## config.mk

```make
export PLATFORM = ihp-sg13g2
export DESIGN_NAME = reset_sequencer
export DESIGN_NICKNAME = d
export VERILOG_FILES = /design/src/rtl/reset_sequencer.sv
export SDC_FILE = /design/constraint.sdc
export NUM_CORES = 1
export LEC_CHECK = 0
export BUFFER_PORTS_ARGS = -buffer_cell sg13g2_buf_1
export CORE_MARGIN = 22
export CORE_UTILIZATION = 52
export DETAILED_ROUTE_END_ITERATION = 10
export PLACE_DENSITY_LB_ADDON = 0.05
export SLEW_MARGIN = 10
export SYNTH_ARGS = -nofsm -noshare
export SYNTH_HDL_FRONTEND = slang
export SYNTH_SLANG_ARGS = --single-unit
```

## constraint.sdc

```tcl
create_clock -name clock -period 1.6 [get_ports clock]
set_clock_uncertainty 0.1 [all_clocks]
set_input_delay 0.16 -clock clock [delete_from_list [all_inputs] [get_ports clock]]
set_output_delay 0.16 -clock clock [all_outputs]
set_load 0.02 [all_outputs]
```

## src/rtl/reset_sequencer.sv

```systemverilog
// rtl/reset_sequencer.sv - staged reset release with round-robin soft-reset requests
module reset_sequencer #(
    parameter logic [31:0] STAGE_DELAY = 32'd25000000,
    parameter logic [31:0] SOFT_HOLD   = 32'd1000
) (
    input  logic       clock,
    input  logic       reset_n,
    input  logic [1:0] soft_req,
    output logic [1:0] soft_ack,
    output logic [2:0] stage_rst,
    output logic       ready,
    output logic       busy
);

    typedef enum logic [1:0] {HOLD, WAIT1, WAIT2, RUN} state_t;

    state_t      state, state_nx;
    logic [1:0]  sync;
    logic [31:0] count, count_nx;
    logic [31:0] limit;
    logic        count_done;
    logic        soft_len, soft_len_nx;
    logic [1:0]  arm, arm_nx;
    logic        last, last_nx;
    logic [2:0]  stage_nx;
    logic        ready_nx;
    logic [1:0]  ack_nx;
    logic [1:0]  cand;
    logic        grant_idx;

    // Assertion is asynchronous through the flop clears; release is delayed two edges.
    always_ff @(posedge clock or negedge reset_n) begin
        if (!reset_n) begin
            sync <= 2'b00;
        end else begin
            sync <= {sync[0], 1'b1};
        end
    end

    assign limit      = (state == HOLD) ? (soft_len ? SOFT_HOLD : STAGE_DELAY) : STAGE_DELAY;
    assign count_done = (count == limit - 32'd1);
    assign cand       = soft_req & arm;
    assign grant_idx  = (cand == 2'b11) ? ~last : cand[1];
    assign busy       = ~ready;

    always_comb begin
        state_nx    = state;
        count_nx    = count + 32'd1;
        soft_len_nx = soft_len;
        arm_nx      = arm | ~soft_req;
        last_nx     = last;
        stage_nx    = stage_rst;
        ready_nx    = ready;
        ack_nx      = 2'b00;

        case (state)
            HOLD: begin
                if (count_done) begin
                    stage_nx = 3'b110;
                    state_nx = WAIT1;
                    count_nx = 32'd0;
                end
            end
            WAIT1: begin
                if (count_done) begin
                    stage_nx = 3'b100;
                    state_nx = WAIT2;
                    count_nx = 32'd0;
                end
            end
            WAIT2: begin
                if (count_done) begin
                    stage_nx = 3'b000;
                    ready_nx = 1'b1;
                    state_nx = RUN;
                    count_nx = 32'd0;
                end
            end
            default: begin
                count_nx = 32'd0;
                if (cand != 2'b00) begin
                    ack_nx              = grant_idx ? 2'b10 : 2'b01;
                    stage_nx            = 3'b111;
                    ready_nx            = 1'b0;
                    state_nx            = HOLD;
                    soft_len_nx         = 1'b1;
                    last_nx             = grant_idx;
                    arm_nx[grant_idx]   = 1'b0;
                end
            end
        endcase

        // Synchronised reset still held: keep everything at its power-up values.
        if (!sync[1]) begin
            state_nx    = HOLD;
            count_nx    = 32'd0;
            soft_len_nx = 1'b0;
            arm_nx      = 2'b11;
            last_nx     = 1'b1;
            stage_nx    = 3'b111;
            ready_nx    = 1'b0;
            ack_nx      = 2'b00;
        end
    end

    always_ff @(posedge clock or negedge reset_n) begin
        if (!reset_n) begin
            state     <= HOLD;
            count     <= 32'd0;
            soft_len  <= 1'b0;
            arm       <= 2'b11;
            last      <= 1'b1;
            stage_rst <= 3'b111;
            ready     <= 1'b0;
            soft_ack  <= 2'b00;
        end else begin
            state     <= state_nx;
            count     <= count_nx;
            soft_len  <= soft_len_nx;
            arm       <= arm_nx;
            last      <= last_nx;
            stage_rst <= stage_nx;
            ready     <= ready_nx;
            soft_ack  <= ack_nx;
        end
    end

endmodule

```

## ihp-sg13g2_excerpts/config.mk

```make
# From ihp-sg13g2/config.mk (excerpt)
# The design's config.mk overrides what is set with ?=.
export DONT_USE_CELLS += \
sg13g2_lgcp_1 \
sg13g2_sighold \
sg13g2_slgcp_1 \
sg13g2_dfrbp_2
export IO_PLACER_V ?= Metal2
export IO_PLACER_H ?= Metal3
export MIN_ROUTING_LAYER    ?= Metal2
export MAX_ROUTING_LAYER    ?= Metal5
```

## ihp-sg13g2_excerpts/tech.lef

```lef
# From ihp-sg13g2/lef/sg13g2_tech.lef (excerpt)
LAYER Metal2
  TYPE ROUTING ;
  DIRECTION VERTICAL ;
  PITCH 0.48 ;
  WIDTH 0.20 ;
END Metal2
LAYER Metal3
  TYPE ROUTING ;
  DIRECTION HORIZONTAL ;
  PITCH 0.42 ;
  WIDTH 0.20 ;
END Metal3
LAYER Metal4
  TYPE ROUTING ;
  DIRECTION VERTICAL ;
  PITCH 0.48 ;
  WIDTH 0.20 ;
END Metal4
LAYER Metal5
  TYPE ROUTING ;
  DIRECTION HORIZONTAL ;
  PITCH 0.42 ;
  WIDTH 0.20 ;
END Metal5
# From ihp-sg13g2/lef/sg13g2_stdcell.lef (excerpt)
SITE CoreSite
  CLASS CORE ;
  SIZE 0.48 BY 3.78 ;
END CoreSite
```

## ihp-sg13g2_excerpts/setRC.tcl

```tcl
# From ihp-sg13g2/setRC.tcl (excerpt)
# Resistance in kohm and capacitance in pF, per um of wire. Final timing uses extracted values instead.
set_layer_rc -layer Metal2 -resistance 2.53519E-03 -capacitance 1.69121E-04
set_layer_rc -layer Metal3 -resistance 1.54329E-03 -capacitance 1.82832E-04
set_layer_rc -layer Metal4 -resistance 6.31424E-04 -capacitance 1.66454E-04
set_layer_rc -layer Metal5 -resistance 6.84051E-04 -capacitance 8.57431E-05
set_wire_rc -signal -resistance 2.07259E-03 -capacitance 1.73072E-04
set_wire_rc -clock -resistance 2.48603E-03 -capacitance 1.44812E-04
```

## ihp-sg13g2_excerpts/cells.lib

```liberty
/* An excerpt, not the whole library; the values are those that the flow read. It holds, for a
   selection of cell families, the type with the most total area after synthesis. It also covers
   part of the worst setup path after layout. Delay tables are given for some arcs of that path, cut
   to the rows and columns near its slews and loads. Where several tables fit an arc's edges, the
   slowest sets its delay; tables that set no delay on this path are left out. Further tables are
   examples, with their first few index points only. Everything else is left out. */
/* ihp-sg13g2/lib/sg13g2_stdcell_typ_1p20V_25C.lib */
library (sg13g2_stdcell_typ_1p20V_25C) {
  delay_model : table_lookup;
  capacitive_load_unit (1,pf);
  leakage_power_unit : "1pW";
  time_unit : "1ns";
  voltage_unit : "1V";
  nom_temperature : 25;
  nom_voltage : 1.2;
  operating_conditions (sg13g2_stdcell_typ_1p20V_25C) {
    process : 1;
    temperature : 25;
    voltage : 1.2;
  }
  lu_table_template (TIMING_DELAY_7x7ds1) {
    variable_1 : input_net_transition;
    variable_2 : total_output_net_capacitance;
  }
  power_lut_template (passive_POWER_7x1ds1) {
    variable_1 : input_transition_time;
  }
  cell (sg13g2_buf_2) {
    area : 9.072;
    pin (X) {
      direction : "output";
      function : "A";
      timing () {
        related_pin : "A";
        timing_sense : positive_unate;
        timing_type : combinational;
        cell_fall (TIMING_DELAY_7x7ds1) {
          index_1 ("0.0966, 0.174");
          index_2 ("0.001, 0.0468");
          values ( \
            "0.0973287, 0.160149", \
            "0.121182, 0.185907" \
          );
        }
      }
    }
    pin (A) {
      direction : "input";
      capacitance : 0.00261926;
      rise_capacitance : 0.002663;
      fall_capacitance : 0.00257552;
    }
  }
  cell (sg13g2_dfrbpq_1) {
    area : 48.9888;
    cell_leakage_power : 510.516;
    pin (Q) {
      direction : "output";
      function : "IQ";
      timing () {
        related_pin : "CLK";
        timing_sense : non_unate;
        timing_type : rising_edge;
        cell_rise (TIMING_DELAY_7x7ds1) {
          index_1 ("0.0186, 0.0966, 0.174");
          index_2 ("0.001, 0.0234, 0.039");
          values ( \
            "0.156312, 0.221556, 0.264872", \
            "0.193883, 0.259702, 0.303134", \
            "0.219552, 0.28525, 0.328671" \
          );
        }
      }
    }
    pin (CLK) {
      direction : "input";
      capacitance : 0.00276968;
      rise_capacitance : 0.00296935;
      fall_capacitance : 0.00253673;
      internal_power () {
        rise_power (passive_POWER_7x1ds1) {
          index_1 ("0.0186, 0.0966");
          values ( \
            "0.0110468, 0.0106605" \
          );
        }
      }
    }
    pin (D) {
      direction : "input";
      capacitance : 0.00141962;
      rise_capacitance : 0.00140953;
      fall_capacitance : 0.00142972;
    }
    pin (RESET_B) {
      direction : "input";
      capacitance : 0.00508666;
      rise_capacitance : 0.00509659;
      fall_capacitance : 0.00507838;
    }
    ff (IQ,IQN) {
      clear : "RESET_B'";
      clocked_on : "CLK";
      next_state : "D";
    }
  }
  cell (sg13g2_nand2_1) {
    area : 7.2576;
    cell_leakage_power : 81.2456;
    pin (Y) {
      direction : "output";
      function : "!(A*B)";
    }
    pin (A) {
      direction : "input";
      capacitance : 0.00288593;
      rise_capacitance : 0.00292764;
      fall_capacitance : 0.00284422;
    }
    pin (B) {
      direction : "input";
      capacitance : 0.00297812;
      rise_capacitance : 0.00309603;
      fall_capacitance : 0.0028602;
    }
  }
  cell (sg13g2_nand4_1) {
    area : 10.8864;
    pin (Y) {
      direction : "output";
      function : "!(A*B*C*D)";
      timing () {
        related_pin : "B";
        timing_sense : negative_unate;
        timing_type : combinational;
        cell_fall (TIMING_DELAY_7x7ds1) {
          index_1 ("0.0186, 0.0966");
          index_2 ("0.001, 0.0234");
          values ( \
            "0.0712232, 0.249198", \
            "0.0971045, 0.281225" \
          );
        }
      }
    }
    pin (A) {
      direction : "input";
      capacitance : 0.00287103;
      rise_capacitance : 0.00290247;
      fall_capacitance : 0.00283958;
    }
    pin (B) {
      direction : "input";
      capacitance : 0.00301034;
      rise_capacitance : 0.00310698;
      fall_capacitance : 0.00291369;
    }
    pin (C) {
      direction : "input";
      capacitance : 0.00302907;
      rise_capacitance : 0.00313842;
      fall_capacitance : 0.00291972;
    }
    pin (D) {
      direction : "input";
      capacitance : 0.00299934;
      rise_capacitance : 0.00312127;
      fall_capacitance : 0.00287742;
    }
  }
  cell (sg13g2_nor2_1) {
    area : 7.2576;
    cell_leakage_power : 82.9235;
    pin (Y) {
      direction : "output";
      function : "!(A+B)";
      timing () {
        related_pin : "B";
        timing_sense : negative_unate;
        timing_type : combinational;
        cell_rise (TIMING_DELAY_7x7ds1) {
          index_1 ("0.0186, 0.0966");
          index_2 ("0.001, 0.0234");
          values ( \
            "0.0354437, 0.167884", \
            "0.0583183, 0.203188" \
          );
        }
      }
    }
    pin (A) {
      direction : "input";
      capacitance : 0.00304068;
      rise_capacitance : 0.00301218;
      fall_capacitance : 0.00306918;
    }
    pin (B) {
      direction : "input";
      capacitance : 0.00291906;
      rise_capacitance : 0.00299277;
      fall_capacitance : 0.00284534;
    }
  }
  cell (sg13g2_xor2_1) {
    area : 14.5152;
    cell_leakage_power : 184.817;
    pin (X) {
      direction : "output";
      function : "(A^B)";
      timing () {
        related_pin : "B";
        timing_sense : positive_unate;
        timing_type : combinational;
        when : "!A";
        cell_fall (TIMING_DELAY_7x7ds1) {
          index_1 ("0.0186, 0.0966, 0.174");
          index_2 ("0.001, 0.0234");
          values ( \
            "0.0809645, 0.141876", \
            "0.112178, 0.174534", \
            "0.133433, 0.197358" \
          );
        }
      }
    }
    pin (A) {
      direction : "input";
      capacitance : 0.00574527;
      rise_capacitance : 0.00581365;
      fall_capacitance : 0.00567688;
    }
    pin (B) {
      direction : "input";
      capacitance : 0.00513561;
      rise_capacitance : 0.00521677;
      fall_capacitance : 0.00505445;
    }
  }
}
```

=== Use of the excerpt's cells after synthesis ===
{| class="wikitable"
|+ Instances and area
! library cell !! number !! area of all instances (um^2)
|-
| dfrbpq_1 || 46 || 2253.5
|-
| nor2_1 || 41 || 297.6
|-
| xor2_1 || 19 || 275.8
|-
| nand2_1 || 20 || 145.2
|-
| nand4_1 || 8 || 87.1
|-
| buf_2 || 2 || 18.1
|-
| other types (21) || 96 || 1012.4
|-
| total || 232 || 4089.7
|}

=== Slew, load and delay along the final worst setup path ===
Loads are pin plus wire capacitance. Wire resistance can move a delay away from a plain table lookup.

* Path type: register to register
* Clock arrival at the launching flip-flop: 0.2332 ns

{| class="wikitable"
|+ Arcs
! library cell !! timing arc !! transitions !! input wire delay (ns) !! slew at the input (ns) !! fanout !! output load (pF) !! cell delay (ns)
|-
| dfrbpq_1 || CLK -> Q || rise -> rise || 0.0000 || 0.0472 || 4 || 0.0214 || 0.2295
|-
| and3_1 || B -> X || rise -> rise || 0.0003 || 0.0941 || 2 || 0.0115 || 0.1644
|-
| nand4_1 || B -> Y || rise -> fall || 0.0002 || 0.0632 || 2 || 0.0108 || 0.1652
|-
| buf_2 || A -> X || fall -> fall || 0.0000 || 0.1568 || 2 || 0.0112 || 0.1301
|-
| nor3_2 || A -> Y || fall -> rise || 0.0001 || 0.0343 || 7 || 0.0276 || 0.1940
|-
| buf_1 || A -> X || rise -> rise || 0.0002 || 0.2012 || 1 || 0.0042 || 0.1184
|-
| nand3_1 || C -> Y || rise -> fall || 0.0000 || 0.0337 || 1 || 0.0062 || 0.0940
|-
| xor2_1 || B -> X || fall -> fall || 0.0000 || 0.0902 || 1 || 0.0035 || 0.1166
|-
| nor2_1 || B -> Y || fall -> rise || 0.0000 || 0.0532 || 1 || 0.0024 || 0.0545
|}

* Arrival: 1.5009 ns
* Data required time: 1.6113 ns
* Setup slack: 0.1104 ns

==> qor.csv <==
stage,metric,value,unit
floorplanning,Die X,133,um
timing,setup TNS,0,ps
floorplanning,row count,23,
grt,global-route wire length before repair,9.83,mm
logic_synthesis,"top cells by area, synth","dfrbpq_1 (55%), nor2_1 (7.3%), xor2_1 (6.7%), xnor2_1 (4.3%), nand2_1 (3.5%)",
clock_network,TritonCTS buffer count,9,
layout,Finished Cell Area,0.00445,mm^2
timing,crit path time final,1490,ps
placed_design,dpl hpwl,4.47,mm
logic_synthesis,sequential share of the synthesized area,55.1,%
timing,Worst Tran Pin Value,238,ps
floorplanning,Die Y-Extent,133,um
timing,Setup Viol. Count Final,0,
critical_path,crit end category,flip-flop,
clock_network,CTS tree,done,
route,Routed Antenna Nets,0,
placed_design,routability cong.,0.502,
layout,final net count,277,
grt,vias in the first global route,1647,
run,maxcap violations,0,
run_status,status,"complete, no violations",
logic_synthesis,Yosys reg bits,46,
logic_synthesis,syn_nets,236,
route,starting DRC count in detailed routing,49,
logic_synthesis,cell accounting for the most synthesized area,dfrbpq_1,
clock_network,hold buffers post-CTS,0,
worst_hold_path,Hold Crit Class,input pin to flip-flop,
logic_synthesis,post-synth top area share,55.1,%
logic_synthesis,post-synthesis cell type count,27,
route,DRC,0,
critical_path,category of the most critical setup path,flip-flop to flip-flop,
critical_path,"Arr. time, crit path",1500,ps
clock_network,clk slew on worst S/H paths,50,ps
layout,area grow syn2layout,8.74,%
grt,grt total ovfl,0,
route,detail-routed via count per cell,5.97,
clock_network,Clock Path Buffers,2,
layout,# diodes,0,
power_and_ir_drop,peak supply drop,3.63,mV
route,DR pass1 iterations,4,
logic_synthesis,post-synthesis cell area,0.00409,mm^2
placed_design,"Cell Area, Placed",0.00426,mm^2
route,drt wl/cell,22.0,um
logic_synthesis,top_reg_cell synth,dfrbpq_1,
critical_path,RR Startpoint,count[0],
placed_design,IO Port Bufs,10,
power_and_ir_drop,Leak Pwr,218,nW
grt,antenna violations before repair,0,
critical_path,Setup crit start kind,flip-flop,
grt,largest net degree at the start of global routing,9,
worst_hold_path,worst hold start,soft_req[0],
floorplanning,Core Area,0.00768,mm^2
critical_path,Crit. Startpoint,count[0],
clock_network,H-tree levels,3,
clock_network,worst-skew pair later-pin latency,230,ps
timing,Max Fclk,671,MHz
critical_path,critical path required time,1610,ps
timing,final count of hold timing violations,0,
logic_synthesis,Cells after Synth,232,
logic_synthesis,commonest cells in the netlist,"dfrbpq_1 (46), nor2_1 (41), nand2_1 (20)",
floorplanning,die area,0.0176,mm^2
layout,share of cells above drive strength 1,7.33,%
floorplanning,initial core utilization,53.3,%
timing,Rel. slew slack,90.5,%
timing,max-fanout violation count,0,
floorplanning,Well-Tap Cells,0,
route,drt total wl,5.99,mm
floorplanning,Ports,11,
power_and_ir_drop,PwrDens,463,mW/mm^2
logic_synthesis,syn_area_per_cell,17.6,um^2
clock_network,clk root buf,buf_4,
grt,total track usage,5.03,%
critical_path,Critical Path Fanout Max,7,
timing,Final Cycle Share,93.1,%
timing,fin. max-slew vios,0,
logic_synthesis,"count leader, synth",dfrbpq_1,
clock_network,Sink Count,46,
route,via count,1630,
route,Metal3 wire len,2.53,mm
logic_synthesis,synth warn,1,
route,Metal4 WL,65,um
route,DRT Metal2 WL,3.40,mm
-- cell type report --
cell class / count / area, um^2
clock buffer: 9 / 131
clock inverter: 2 / 10.9
fill: 419 / 3230
inverter: 10 / 54.4
multi-input combinational: 168 / 1710
sequential: 46 / 2260
tie: 1 / 7.26
timing repair buffer: 37 / 278
-- kinds of logic after synthesis --
kind of cell	Yosys count	share of synthesized area, %
multiplexers	1	0.444
flip-flops	46	55.1
buffers and inverters	17	3.02
other	1	0.177
AO/OA/AOI/OAI	13	2.97
XOR/XNOR	31	11.0
AND/OR/NAND/NOR	123	27.3
-- placed cells by master, fill, tap and decap left out --
cell      netlist  routed
inv_1          10      12
nand2b_1        6       6
nor3_2          1       1
o21ai_1         9       9
xnor2_1        12      12
dfrbpq_1       46      42
tiehi           1       1
mux2_1          1       1
nand3b_1        2       2
buf_1           3      32
nor2_1         41      41
a21o_1          1       1
buf_4           2       9
and3_1          9       9
buf_2           2       5
dfrbpq_2        0       4
nor3_1          4       4
nor4_1          6       6
or3_1           1       1
and4_1          4       4
nor4_2          1       1
a21oi_1         3       3
nand3_1        13      13
nand2_1        20      20
and2_1          4       4
nor2b_1         3       3
xor2_1         19      19
nand4_1         8       8
-- flip-flops by register name, summed over array words and instances (netlist names) --
name       count
soft_len       1
last           1
sync           2
count         32
soft_ack       2
ready          1
stage_rst      3
state          2
arm            2
-- metal layers --
metal / up-vias / GRT usage [%] / share of wire [%]
Metal1: 896 / - / -
Metal5: - / 0 / 0
Metal4: 0 / 0 / 1.1
Metal3: 15 / 7.48 / 42
Metal2: 719 / 13.4 / 57
-- final timing paths --
path / end / slack (ps) / depth (start not counted)
max: count[18] / 110 / 8
min: arm[0] / 20 / 3
max reg2reg: count[18] / 110 / 8
min reg2reg: sync[1] / 90 / 0
max in group asynchronous: count[28] / 840 / 3
min in group asynchronous: count[9] / 90 / 1
-- where the power goes --
| group | switching, mW | internal [mW] |
|---|---|---|
| Sequential | 0.00424 | 1.56 |
| Combinational | 0.0319 | 0.0133 |
| Clock | 0.241 | 0.210 |
| Total | 0.277 | 1.78 |
-- metrics by stage --
stage          power, mW  std cells  hold slack, ps  util (%)  worst slack [ps]
6_report            2.06        273            19.6      57.9               110
5_1_grt             2.12        273            7.54      57.9             -6.02
4_1_cts             2.07        268            9.40      57.3              24.8
3_5_place_dp        1.63        257            86.3      55.5              48.8
3_3_place_gp        1.63        257            84.0      55.5               102
2_1_floorplan       1.60        232            83.6         -               137
-- critical path: stages (launching register included) --
cell and delay, ps:
dfrbpq_1 230, and3_1 160, nand4_1 170, buf_2 130, nor3_2 190, buf_1 120, nand3_1 90, xor2_1 120
nor2_1 50
-- timing repair --
action | CTS | global route
setup buffers | 0 | 5
setup endpoints to repair | 0 | 12
gates resized for setup | 0 | 6
Note: power is estimated with default switching activity, not from simulation.
